### src/rtl/pipe_stage_reg.sv
// pipe_stage_reg: generic inter-stage pipeline register for the RV32I core.
// It replaces the fixed ID/EX latch and fits any stage boundary (IF/ID,
// ID/EX, EX/MEM, ...).
//
// Features:
//   - valid/ready handshake on both sides.
//   - Synchronous flush, used to kill wrong-path entries after a branch
//     mispredict.
//   - Optional second storage entry (skid buffer), so in_ready comes from
//     registers and does not depend combinationally on out_ready.
//   - A bubble never drives a register write downstream.
//
// Parameters:
//   PAYLOAD_W  width of the opaque stage payload
//   DEPTH      1 = single register, in_ready passes out_ready through
//              2 = skid buffer, in_ready is registered
//              (other values are not supported)
//   CNT_W      width of the statistics counters
//
// Ports:
//   clk, rst (async, active-low), en (stage enable), flush
//   in_valid / in_ready / in_data / in_rd / in_reg_write_en      upstream side
//   out_valid / out_ready / out_data / out_rd / out_reg_write_en downstream side
//   occupancy  number of valid entries held
//
// Optional build macro PIPE_STAT_EN adds two saturating counters:
//   stall_cnt  cycles where the head entry is held by back-pressure
//   flush_cnt  flushes that killed at least one entry
module pipe_stage_reg #(
  parameter int PAYLOAD_W = 160,
  parameter int DEPTH     = 2,
  parameter int CNT_W     = 16
) (
  input  logic                 clk,
  input  logic                 rst,
  input  logic                 en,
  input  logic                 flush,
  input  logic                 in_valid,
  output logic                 in_ready,
  input  logic [PAYLOAD_W-1:0] in_data,
  input  logic [4:0]           in_rd,
  input  logic                 in_reg_write_en,
  output logic                 out_valid,
  input  logic                 out_ready,
  output logic [PAYLOAD_W-1:0] out_data,
  output logic [4:0]           out_rd,
  output logic                 out_reg_write_en,
  output logic [1:0]           occupancy
`ifdef PIPE_STAT_EN
  ,
  output logic [CNT_W-1:0]     stall_cnt,
  output logic [CNT_W-1:0]     flush_cnt
`endif
);

  typedef struct packed {
    logic [PAYLOAD_W-1:0] data;
    logic [4:0]           rd;
    logic                 we;
  } entry_t;

  entry_t     in_entry;
  entry_t     slot0_p1;   // head
  entry_t     slot1_p1;   // tail, used only when two entries are held
  entry_t     slot0_nxt;
  entry_t     slot1_nxt;
  logic [1:0] occ_p1;
  logic [1:0] occ_nxt;
  logic       push;
  logic       pop;

  assign in_entry = '{data: in_data, rd: in_rd, we: in_reg_write_en};

  // Handshake, combinational from held state
  assign out_valid = en & (occ_p1 != 2'd0);

  generate
    if (DEPTH == 1) begin : g_ready_pass
      // The single slot can refill in the same cycle it drains.
      assign in_ready = en & ((occ_p1 == 2'd0) | out_ready);
    end else begin : g_ready_skid
      // Registered state only; the spare slot absorbs a late out_ready drop.
      assign in_ready = en & (occ_p1 < 2'd2);
    end
  endgenerate

  assign push = in_valid & in_ready;
  assign pop  = out_valid & out_ready;

  assign out_data         = slot0_p1.data;
  assign out_rd           = slot0_p1.rd;
  assign out_reg_write_en = out_valid & slot0_p1.we;
  assign occupancy        = occ_p1;

  always_comb begin
    slot0_nxt = slot0_p1;
    slot1_nxt = slot1_p1;
    occ_nxt   = occ_p1;
    if (en) begin
      if (flush) begin
        // A same-cycle pop has already been sampled downstream. A
        // same-cycle push is dropped.
        occ_nxt   = 2'd0;
        slot0_nxt = '0;
        slot1_nxt = '0;
      end else if (push && !pop) begin
        if (occ_p1 == 2'd0) begin
          slot0_nxt = in_entry;
        end else begin
          slot1_nxt = in_entry;
        end
        occ_nxt = occ_p1 + 2'd1;
      end else if (pop && !push) begin
        slot0_nxt = slot1_p1;
        slot1_nxt = '0;
        occ_nxt   = occ_p1 - 2'd1;
      end else if (push && pop) begin
        if (occ_p1 == 2'd1) begin
          // The old head leaves, so the new entry becomes the head.
          slot0_nxt = in_entry;
        end else begin
          slot0_nxt = slot1_p1;
          slot1_nxt = in_entry;
        end
      end
    end
  end

  // Stage register: entry storage and occupancy
  always_ff @(posedge clk or negedge rst) begin
    if (!rst) begin
      slot0_p1 <= '0;
      slot1_p1 <= '0;
      occ_p1   <= 2'd0;
    end else begin
      slot0_p1 <= slot0_nxt;
      slot1_p1 <= slot1_nxt;
      occ_p1   <= occ_nxt;
    end
  end

`ifdef PIPE_STAT_EN
  function automatic logic [CNT_W-1:0] sat_inc(input logic [CNT_W-1:0] v);
    return (&v) ? v : v + 1'b1;
  endfunction

  // Statistics counters
  always_ff @(posedge clk or negedge rst) begin
    if (!rst) begin
      stall_cnt <= '0;
      flush_cnt <= '0;
    end else begin
      if (en && out_valid && !out_ready) begin
        stall_cnt <= sat_inc(stall_cnt);
      end
      if (en && flush && (occ_p1 != 2'd0)) begin
        flush_cnt <= sat_inc(flush_cnt);
      end
    end
  end
`endif

endmodule

### config.mk
export PLATFORM = asap7
export DESIGN_NAME = pipe_stage_reg
export DESIGN_NICKNAME = d
export VERILOG_FILES = /design/src/rtl/pipe_stage_reg.sv
export SDC_FILE = /design/constraint.sdc
export NUM_CORES = 1
export LEC_CHECK = 0
export ABC_CLOCK_PERIOD_IN_PS = 370
export BUFFER_PORTS_ARGS = -buffer_cell BUFx2_ASAP7_75t_R
export CORE_MARGIN = 2
export CORE_UTILIZATION = 52
export CORNER = WC
export DETAILED_ROUTE_END_ITERATION = 10
export PLACE_DENSITY = 0.78
export SLEW_MARGIN = 10
export SYNTH_ARGS = -nofsm -noshare
export SYNTH_HDL_FRONTEND = slang
export SYNTH_SLANG_ARGS = --single-unit
### constraint.sdc
# times in ps, capacitances in fF
create_clock -name clk -period 370 [get_ports clk]
set_clock_uncertainty 5 [all_clocks]
set_input_delay 37 -clock clk [delete_from_list [all_inputs] [get_ports clk]]
set_output_delay 37 -clock clk [all_outputs]
set_load 3 [all_outputs]
# ---- After elaboration in Yosys (flattened, before gate mapping)
# Index checks and enable logic that the tools add are counted.
dict set report totals {
  wordCells 46
  in_bits 172
  regBits 334
  romBits 0
  ram_bits 0
  output_inout_bits 170
  mem_count 0
  latch_bits 0
}
dict set report op_classes {
  bitwise 5
  add_sub_neg 2
  n_mul 0
  eq_ne 4
  n_div 0
  n_shift 0
  magnitude_cmp 1
  mux 15
  n_reduce_logical 12
}
# op n
set ops {}
lappend ops {{$mux W166} 12}
lappend ops {{$mux W2} 3}
lappend ops {{$and A1 B1 Y1} 5}
lappend ops {{$ne A4 B4 Y1 const B} 1}
lappend ops {{$reduce_and A4 Y1} 1}
lappend ops {{$reduce_bool A4 Y1} 1}
lappend ops {{$logic_and A1 B1 Y1} 3}
lappend ops {{$ne A3 B2 Y1 const B} 1}
lappend ops {{$ne A3 B3 Y1 const B} 1}
lappend ops {{$reduce_and A3 Y1} 1}
lappend ops {{$reduce_bool A3 Y1} 1}
lappend ops {{$add A2 B1 Y2 const B} 1}
lappend ops {{$eq A2 B1 Y1 const B} 1}
lappend ops {{$logic_not A1 Y1} 2}
lappend ops {{$logic_not A2 Y1} 1}
lappend ops {{$lt A2 B2 Y1 const B} 1}
lappend ops {{$reduce_and A2 Y1} 1}
lappend ops {{$reduce_bool A2 Y1} 1}
lappend ops {{$sub A2 B1 Y2 const B} 1}

# ---- Longest topological paths before layout
# Gate-level depths: netlist (run 1).
dict set report logic_depth {
  ltp_word 8
  ltp_mapped 9
  depth_no_buf 5
}

# ---- Worst setup path after synthesis (run 1)
# No wires, ideal clock.
dict set report synth_timing {
  kind {register -> register}
  startpoint {register occ_p1[1] (netlist: occupancy[1])}
  endpoint {register slot1_p1[100] (netlist name)}
  path_stages_with_launch 10
  n_path_buf 4
  t_arrival_ps 381.9
  slack_ps -49.9
  setup_ps 33.0
  path_cell_list {DFFASRHQNx1 BUFx6f NAND2x1 OR2x2 AO21x1 NAND2x1 BUFx3 BUFx2 AO32x1 BUFx3}
}
dict set report synth_between {
  elab_chain_cells 8
  elab_cells_between_ends 20
  classes_between {order compare: 1; eq/ne: 3; mux: 3; bitwise: 4; reduce/logical: 9}
}
# element line_no
set synth_lines {}
lappend synth_lines {{from (decl)} 67} ;# logic [1:0] occ_p1;
lappend synth_lines {{from (signal assigned)} 138} ;# occ_p1 <= occ_nxt;
lappend synth_lines {{$lt A2 B2 Y1} 83} ;# assign in_ready = en & (occ_p1 < 2'd2);
lappend synth_lines {{$and A1 B1 Y1} 83}
lappend synth_lines {{$and A1 B1 Y1} 87} ;# assign push = in_valid & in_ready;
lappend synth_lines {{$logic_not A1 Y1} 113} ;# end else if (pop && !push) begin
lappend synth_lines {{$logic_and A1 B1 Y1} 113}
lappend synth_lines {{$mux W166} 113}
lappend synth_lines {{$mux W166} 106} ;# end else if (push && !pop) begin
lappend synth_lines {{$mux W166} 100} ;# if (flush) begin
lappend synth_lines {{to (signal assigned)} 137} ;# slot1_p1 <= slot1_nxt;
lappend synth_lines {{to (decl)} 64} ;# entry_t slot1_p1;
# Parallel ways exist; a longest one is shown, timed or not.
# A chain may end at the register's enable or synchronous reset.

# ---- Worst setup path in the final report (run 1)
dict set report layout_timing {
  startpoint {register occ_p1[1] (netlist: occupancy[1])}
  endpoint {register slot0_p1 (netlist bit out_data[53])}
}
dict set report layout_between {
  elab_chain_cells 8
  elab_cells_between_ends 21
  classes_between {order compare: 1; eq/ne: 2; mux: 5; bitwise: 4; reduce/logical: 9}
}
# element line_no
set layout_lines {}
lappend layout_lines {{$lt A2 B2 Y1} 83}
lappend layout_lines {{$and A1 B1 Y1} 83}
lappend layout_lines {{$and A1 B1 Y1} 87}
lappend layout_lines {{$logic_not A1 Y1} 113}
lappend layout_lines {{$logic_and A1 B1 Y1} 113}
lappend layout_lines {{$mux W166} 113}
lappend layout_lines {{$mux W166} 106}
lappend layout_lines {{$mux W166} 100}
lappend layout_lines {{to (signal assigned)} 136} ;# slot0_p1 <= slot0_nxt;
lappend layout_lines {{to (decl)} 63} ;# entry_t slot0_p1;
# Parallel ways exist; a longest one is shown, timed or not. The select of a mux whose other input is x is not followed.

==> results of run 1 <==
path summary, 6_finish.rpt:
kind,depth (start not counted),to,start,slack (ps)
min in group clk,4,occupancy[1],in_valid,8
hold reg to reg,1,out_data[43],out_data[43],77
setup reg to reg,8,out_data[53],occupancy[1],-85
setup / recovery,8,out_data[53],occupancy[1],-85
hold / removal,4,out_data[144],rst,2
max in group asynchronous,4,out_data[50],rst,278
layout by cell type, fill, tap and decap left out, drive strengths merged, types with 2 or more instances in the layout:
cell type  instances
NOR2               2
OAI22            166
AO21               4
AND2               2
DFFASRHQN        334
NAND2            171
TIEHI            334
AND3             168
AO32             166
OR2                2
INV              342
BUF              873
OA21             171
what timing repair did:
action,in CTS,in global routing
cloned,5,12
setup buffers,7,6
endpoints found under the hold margin,383,0
hold buffers,338,0
pin swaps,18,15
endpoints found under the setup margin,338,338
power by group:
part           internal (µW)  total [µW]  leakage (µW)  switching [µW]
sequential               939        1090         0.681             148
clock                    335         627         0.166             292
combinational            699        1480          2.68             780
total                   1970        3200          3.53            1220
routing by layer:
layer,part of all wire [%],vias to the layer above,global-route usage [%]
M3,50,1973,22.8
M5,3.8,2,2.60
M6,0.014,0,0
M1,-,7513,-
M7,0,-,0
M4,15,237,3.39
M2,31,11375,24.3
flip-flops by register name (all words and copies together), names as in the netlist:
name and flops:
out_data 160, occupancy 2, out_rd 5, slot0_p1 1
slot1_p1 166
metrics by stage:
step	setup WS [ps]	setup TNS (ps)	cell area [µm²]	total power, µW	std cells
global placement	-70.4	-16601	293	2370	2507
floorplan	-41.9	-13019	293	2310	2362
finish	-85.2	-23665	339	3200	2910
global route	-92.8	-27362	339	3290	2910
CTS	-70.6	-19379	334	3140	2892
detailed placement	-71.1	-17107	293	2390	2507
Yosys cell counts (3+ instances only):
cell type      n
DFFASRHQNx1  334
BUFx6f         4
BUFx2        289
OAI22x1      166
OA21x2       171
AO32x1       166
NAND2x1      170
INVx1        337
AND3x1       168
BUFx3        189
BUFx12f       15
AO21x1         3
cell type report:
cell class | count | area [µm²]
timing repair buffer | 843 | 77.1
sequential | 334 | 127
fill | 2232 | 182
tap | 168 | 4.90
multi-input combinational | 859 | 92.7
clock buffer | 30 | 7.52
inverter | 337 | 14.9
clock inverter | 5 | 0.423
tie | 334 | 14.6
worst register-to-register path: stages, from the launching register on:
cell and delay, ps:
DFFASRHQNx1 101, BUFx3 47, AND3x1 40, AO21x1 25, OA21x2 44, NAND2x2 25, BUFx12f 37, BUFx12f 66
OAI22x1 24
cell families after synthesis:
family | Yosys count | share of synthesized area [%]
buf+inv | 835 | 20.6
compound gates | 511 | 22.4
simple gates | 348 | 11.1
flops | 334 | 45.9
other cells | 1 | 0.0158
==> results.yml, run 1 <==
run_status:
  outcome: "finished, violations left"
  violations: "negative setup slack"
floorplanning:
  pin_count: 342
  initial_core_util_pct: 53.0
  rows: 84
  die_w_um: 27.0
  dieArea_um2: 731
  core_um2: 521
  die_h_um: 27.0
clock_network:
  clk_latency_ps: 130
  clockRootBuffer: "BUFx8"
  cts_sinks: 334
  cts_tree: "done"
  numCtsBuffers: 20
  cts.path.max_buffers: 3
  cts.clk_slew.worst_paths_ps: 25
  htree_levels: 1
detailed_routing:
  drt_pass1_iterations: 4
  vias: 21100
  drtIter0Drc: 619
  wl_m2_mm: 2.20
  wl_per_cell_um: 2.42
  drc: 0
  wl_m3_mm: 3.52
  wl_mm: 7.03
  vias_per_cell: 7.25
  wl_m4_mm: 1.04
  final_antenna_net_count: 0
finish:
  diodes: 0
  final_layout_size_suffix_gt1_share_pct: 38.8
  final_core_utilization_pct: 65.1
  area_growth_pct: 22.7
  final_nets: 2901
timing:
  worst_slew_pin_slew_ps: 154
  fmax_mhz: 2200
  layout_setup_ws_ps: -85.2
  rsz0062_at_grt: "yes"
  fin_crit_ps: 455
  finalCritPeriodShare_pct: 123
  drv_slew: 0
  setup_violations: 338
  finalHoldViolCount: 0
  timing.hold.ws_ps: 2.42
  slew_headroom_pct: 51.9
critical_path:
  critPathTopFamily: "buffers and inverters"
  cp-end-kind: "flip-flop"
  required_ps: 453
  crit_type: "reg2reg"
  crit_fanout: 12
  path_buf_inv: 3
  cp-start-kind: "flip-flop"
  cpPeakStageDelay_ps: 101
  arrival_ps: 539
  cp_slowest_cell: "DFFASRHQNx1"
  cpMostUsedCell: "BUFx12f"
  crit_chain: "BUFx3 -> AND3x1 -> AO21x1 -> OA21x2 -> NAND2x2 -> BUFx12f -> BUFx12f -> OAI22x1"
placed_design:
  gp_congestion: 0.564
  hpwl_mm: 4.76
  place.port_buffers: 341
grt:
  grt_max_degree: 57
  grt_pass1_wl_mm: 10.5
  grt_pass1_vias: 18968
  gr-usage-all-layers_pct: 10.9
  grt.overflow.total: 0
flow_run:
  drv_cap: 0
logic_synthesis:
  yosysTopAreaCellShare_pct: 45.9
  yosysTopAreaCell: "DFFASRHQNx1"
  synthFlopType: "DFFASRHQNx1"
  postSynthAreaPerCell_um2: 0.136
  synth_area_leaders: "DFFASRHQNx1 (46%), OAI22x1 (8.8%), BUFx2 (7.6%), AO32x1 (7.0%), OA21x2 (6.3%)"
  ys_async_sr_fraction_pct: 100
  yosys_warnings: 1
  synth_seq_area_share_pct: 45.9
  ys_types: 26
  synthesis.area_um2: 276
  syn-instance-count: 2029
  ys_seq_elements: 334
pwr:
  power.density_nw_per_um2: 9440
  peakVddDrop_mv: 4.01
  leakage_uw: 3.53
worst_hold_path:
  hp-class: "in2async"
No activity file was read; power rests on OpenSTA's default activity.
==> run 2, diff against run 1 <==
--- a/config.mk
+++ b/config.mk
@@ -7,10 +7,12 @@
 export LEC_CHECK = 0
 export ABC_CLOCK_PERIOD_IN_PS = 370
 export BUFFER_PORTS_ARGS = -buffer_cell BUFx2_ASAP7_75t_R
+export CORE_ASPECT_RATIO = 0.8
 export CORE_MARGIN = 2
 export CORE_UTILIZATION = 52
 export CORNER = WC
 export DETAILED_ROUTE_END_ITERATION = 10
+export GPL_ROUTABILITY_DRIVEN = 0
 export PLACE_DENSITY = 0.78
 export SLEW_MARGIN = 10
 export SYNTH_ARGS = -nofsm -noshare
==> run 2 against run 1 <==
Compared with the run above: sequential power about the same; routed wire length down 2.0%; global-route usage is 0.26 points lower; largest power group unchanged; sequential share of layout area grew 0.26 points; combinational power about the same; setup slack better by 11 ps; non-clock buffer count fell by 9; via count decreased by 0.60%; count of clock-buffer cells in the layout rose by 1; the run still ends with negative setup slack unresolved.
==> results.yml, run 2 (synthesis gave the netlist of run 1 again) <==
critical_path:
  crit_fanout: 12
  regToRegStartpoint: "occupancy[1]"
  cp-end-kind: "flip-flop"
  crit_type: "reg2reg"
  crit_start: "occupancy[1]"
  cp-start-kind: "flip-flop"
  arrival_ps: 530
  required_ps: 456
pwr:
  peakVddDrop_mv: 4.19
  leakage_uw: 3.45
  power.total_uw: 3180
  power.density_nw_per_um2: 9460
clock_network:
  htree_levels: 1
  cts.clk_slew.worst_paths_ps: 25
  clk_latency_ps: 129
  numCtsBuffers: 19
  cts.path.max_buffers: 3
  clockRootBuffer: "BUFx8"
  cts_tree: "done"
  cts_sinks: 334
placed_design:
  placed_cells: 2528
  hpwl_mm: 4.74
  place.port_buffers: 341
finish:
  area_growth_pct: 21.8
  largest-register: "slot1_p1"
  final_nets: 2891
  largest_register_ff_count: 166
  final_core_utilization_pct: 64.6
  final_cells: 2920
  final_cell_mix: "BUFx2 (696), INVx1 (334), DFFASRHQNx1 (334), TIEHIx1 (334), OA21x2 (171)"
  final_common_cell: "BUFx2"
  final_layout_size_suffix_gt1_share_pct: 38.5
  diodes: 0
detailed_routing:
  vias: 20974
  drtIter0Drc: 796
  wl_m2_mm: 2.05
  final_antenna_net_count: 0
  drt_pass1_iterations: 4
  wl_per_cell_um: 2.36
  drc: 0
  wl_mm: 6.89
  vias_per_cell: 7.18
  wl_m3_mm: 3.52
  wl_m4_um: 985
timing:
  layout_setup_ws_ps: -74.1
  finalHoldViolCount: 0
  tns_ps: -21016
  slew_headroom_pct: 39.0
  finalCritPeriodShare_pct: 120
  timing.hold.ws_ps: 12.0
  fin_crit_ps: 444
  rsz0062_at_grt: "yes"
  setup_violations: 338
  fmax_mhz: 2250
  worst_slew_pin_slew_ps: 195
  drv_slew: 0
floorplanning:
  rows: 75
  initial_core_util_pct: 53.0
  die_h_um: 24.6
  dieArea_um2: 732
  die_w_um: 29.8
  pin_count: 342
  core_um2: 521
grt:
  grt_max_degree: 71
  gr-usage-all-layers_pct: 10.6
  grt_pass1_wl_mm: 10.4
  grt.overflow.total: 0
  grt_pass1_vias: 19104
worst_hold_path:
  hp-class: "in2reg"
  hold_start: "in_data[67]"
run_status:
  outcome: "finished, violations left"
  violations: "negative setup slack"
flow_run:
  drv_cap: 0
## run 2: layout make-up
cell class | count | area [µm²]
sequential | 334 | 127
fill | 2212 | 184
clock buffer | 31 | 7.54
timing repair buffer | 834 | 74.3
clock inverter | 3 | 0.292
tie | 334 | 14.6
inverter | 337 | 14.8
multi-input combinational | 859 | 92.7
tap | 188 | 5.48
## run 2: worst max-delay path, cell delays in order (launching register included)
cell and delay [ps]:
DFFASRHQNx1 104, BUFx3 46, NAND2x2 18, OR2x2 29
AO21x1 33, AO21x2 50, BUFx12f 38, BUFx12f 35
AO32x1 37
## run 2: worst paths after layout
kind                            endpoint  depth (start not counted)  slack (ps)
max                         slot1_p1[33]                          8         -74
min                         out_data[67]                          6          12
max reg2reg                 slot1_p1[33]                          8         -74
min reg2reg                 out_data[79]                          1          77
max in group asynchronous  out_data[107]                          5         260
min in group asynchronous  out_data[103]                          5          23
## run 2: metal layers
metal	track usage (%)	vias up	part of all wire [%]
M1	-	7493	-
M3	22.9	1980	51
M4	3.03	306	14
M2	23.1	11193	30
M6	0	0	0
M7	0	-	0
M5	2.87	2	4.8
## run 2: timing repair
item	4_1_cts	5_1_grt
endpoints found under the setup margin	338	339
setup buffers	5	1
hold buffers	340	0
gates cloned	2	10
pin swaps	2	7
endpoints found under the hold margin	389	0
## run 2: metrics by stage
step                      setup WS, ps  area, µm²
final                            -74.1        336
after global placement           -57.3        295
after detailed placement         -68.0        295
after floorplan                  -41.9        293
after global routing             -86.7        336
after CTS                        -68.7        331
## run 2: where the power goes
group	switching [µW]	internal [µW]
registers	147	939
clock network	286	333
logic	780	693
total	1210	1960
==> run 3, diff against run 2 <==
--- a/config.mk
+++ b/config.mk
@@ -9,11 +9,10 @@
 export BUFFER_PORTS_ARGS = -buffer_cell BUFx2_ASAP7_75t_R
 export CORE_ASPECT_RATIO = 0.8
 export CORE_MARGIN = 2
-export CORE_UTILIZATION = 52
+export CORE_UTILIZATION = 40
 export CORNER = WC
 export DETAILED_ROUTE_END_ITERATION = 10
 export GPL_ROUTABILITY_DRIVEN = 0
-export PLACE_DENSITY = 0.78
 export SLEW_MARGIN = 10
 export SYNTH_ARGS = -nofsm -noshare
 export SYNTH_HDL_FRONTEND = slang
==> run 3 against run 2 <==
Compared with the run above: the run still ends with negative setup slack unresolved; utilization shrank 13 points; first-iteration DRC count shrank 42%; sequential cell count is the same; setup slack lost 11 ps; combinational power grew 13%; die area grew 25%.
==> results.yml, run 3 (synthesis gave the netlist of run 1 again) <==
critical_path:
  arrival_ps: 544
  required_ps: 459
  crit_start: "occupancy[1]"
  r2r_cells: 8
  reg2reg_to: "slot1_p1[51]"
  crit_end: "slot1_p1[51]"
  cp-start-kind: "flip-flop"
  r2r_setup_slack_ps: -86
  crit_fanout: 13
  crit_type: "reg2reg"
  cp-end-kind: "flip-flop"
  regToRegStartpoint: "occupancy[1]"
grt:
  grt.overflow.total: 0
  gr-usage-all-layers_pct: 9.01
  grt_max_degree: 75
  grt_pass1_wl_mm: 10.9
  grt_pass1_vias: 19214
finish:
  final_nets: 2953
  final_cells: 3010
  final_cell_mix: "BUFx2 (691), DFFASRHQNx1 (334), TIEHIx1 (334)"
  final_common_cell: "BUFx2"
  final_layout_size_suffix_gt1_share_pct: 40.6
  area_growth_pct: 28.5
  largest_register_ff_count: 166
  diodes: 0
  largest-register: "slot1_p1"
run_status:
  outcome: "finished, violations left"
  violations: "negative setup slack"
clock_network:
  cts_tree: "done"
  numCtsBuffers: 20
  clockRootBuffer: "BUFx8"
  cts.clk_slew.worst_paths_ps: 31
  htree_levels: 1
  clk_latency_ps: 132
  cts.path.max_buffers: 3
  cts_sinks: 334
floorplanning:
  die_h_um: 27.5
  pin_count: 342
  dieArea_um2: 918
  initial_core_util_pct: 40.6
  die_w_um: 33.4
  core_um2: 681
  rows: 86
detailed_routing:
  vias_per_cell: 7.05
  vias: 21216
  final_antenna_net_count: 0
  wl_per_cell_um: 2.50
  drt_pass1_iterations: 4
  drc: 0
  drtIter0Drc: 464
  wl_mm: 7.52
timing:
  finalHoldViolCount: 0
  tns_ps: -24309
  timing.hold.ws_ps: 6.24
  slew_headroom_pct: 22.5
  layout_setup_ws_ps: -85.6
  setup_violations: 338
  drv_slew: 0
  finalCritPeriodShare_pct: 123
  fmax_mhz: 2200
  fin_crit_ps: 456
  worst_slew_pin_slew_ps: 248
  rsz0062_at_grt: "yes"
flow_run:
  drv_cap: 0
pwr:
  power.density_nw_per_um2: 9520
  peakVddDrop_mv: 3.85
  leakage_uw: 3.85
placed_design:
  placed_cells: 2556
  place.port_buffers: 341
  hpwl_mm: 4.95
worst_hold_path:
  hp-class: "in2async"
[run 3: changes by cell type in the layout (fill, tap and decap cells not counted), sizes merged]
cell / before / now
CKINVDC: 0 / 3
INV: 340 / 342
BUF: 865 / 922
[run 3: layout make-up]
| class | count | area [µm²] |
|---|---|---|
| Clock buffer | 27 | 7.14 |
| Timing Repair Buffer | 895 | 90.0 |
| Tap cell | 216 | 6.30 |
| Fill cell | 3349 | 326 |
| Clock inverter | 8 | 1.36 |
| Sequential cell | 334 | 127 |
| Inverter | 337 | 14.8 |
| Multi-Input combinational cell | 859 | 93.8 |
| Tie cell | 334 | 14.6 |
[run 3: report_power, final]
part	switching, µW	total (µW)	leakage (µW)	internal (µW)
clock	303	628	0.164	325
combinational	832	1670	3.01	832
sequential	142	1080	0.681	939
total	1280	3380	3.85	2100
[run 3: how the worst min path moves through the flow]
| stage | cells past startpoint | slack [ps] | endpoint |
|---|---|---|---|
| after global routing | 6 | 1 | out_data[76] |
| final | 4 | 6 | slot1_p1[106] |
| after global placement | 1 | 65 | slot1_p1[64] |
| after detailed placement | 1 | 65 | slot1_p1[64] |
| after floorplan | 0 | 4 | occupancy[0] |
| after CTS | 4 | 0.1 | slot1_p1[134] |
[run 3: per-stage QoR]
stage	worst slack (ps)	instance area, µm²	utilization, %	total power [µW]
after floorplan	-41.9	293	-	2310
after global placement	-76.3	295	43.4	2380
after detailed placement	-72.1	295	43.4	2400
after CTS	-77.3	340	50.0	3230
after global routing	-93.7	355	52.1	3500
final	-85.6	355	52.1	3380
[run 3: critical path: stages, from the launching register on]
cell         delay, ps
DFFASRHQNx1        104
BUFx3               43
NAND2x2             17
OR2x2               30
AO21x1              40
AO21x2              52
BUFx12f             40
BUFx12f             35
AO32x1              38
[run 3: per-layer routing]
| metal | routed length (µm) | GRT usage, % | vias to the layer above | part of all wire [%] |
|---|---|---|---|---|
| M1 | - | - | 7617 | - |
| M2 | 2690 | 20.7 | 11755 | 36 |
| M3 | 3640 | 18.2 | 1574 | 48 |
| M4 | 824 | 2.49 | 270 | 11 |
| M5 | 364 | 2.61 | 0 | 4.8 |
| M6 | 0 | 0 | 0 | 0 |
| M7 | 0 | 0 | - | 0 |
[run 3: what timing repair did]
item,CTS,global route
pin swaps,18,38
hold buffers,340,0
endpoints found under the setup margin,338,339
setup buffers,17,21
cloned,18,31
hold endpoints to repair,394,0
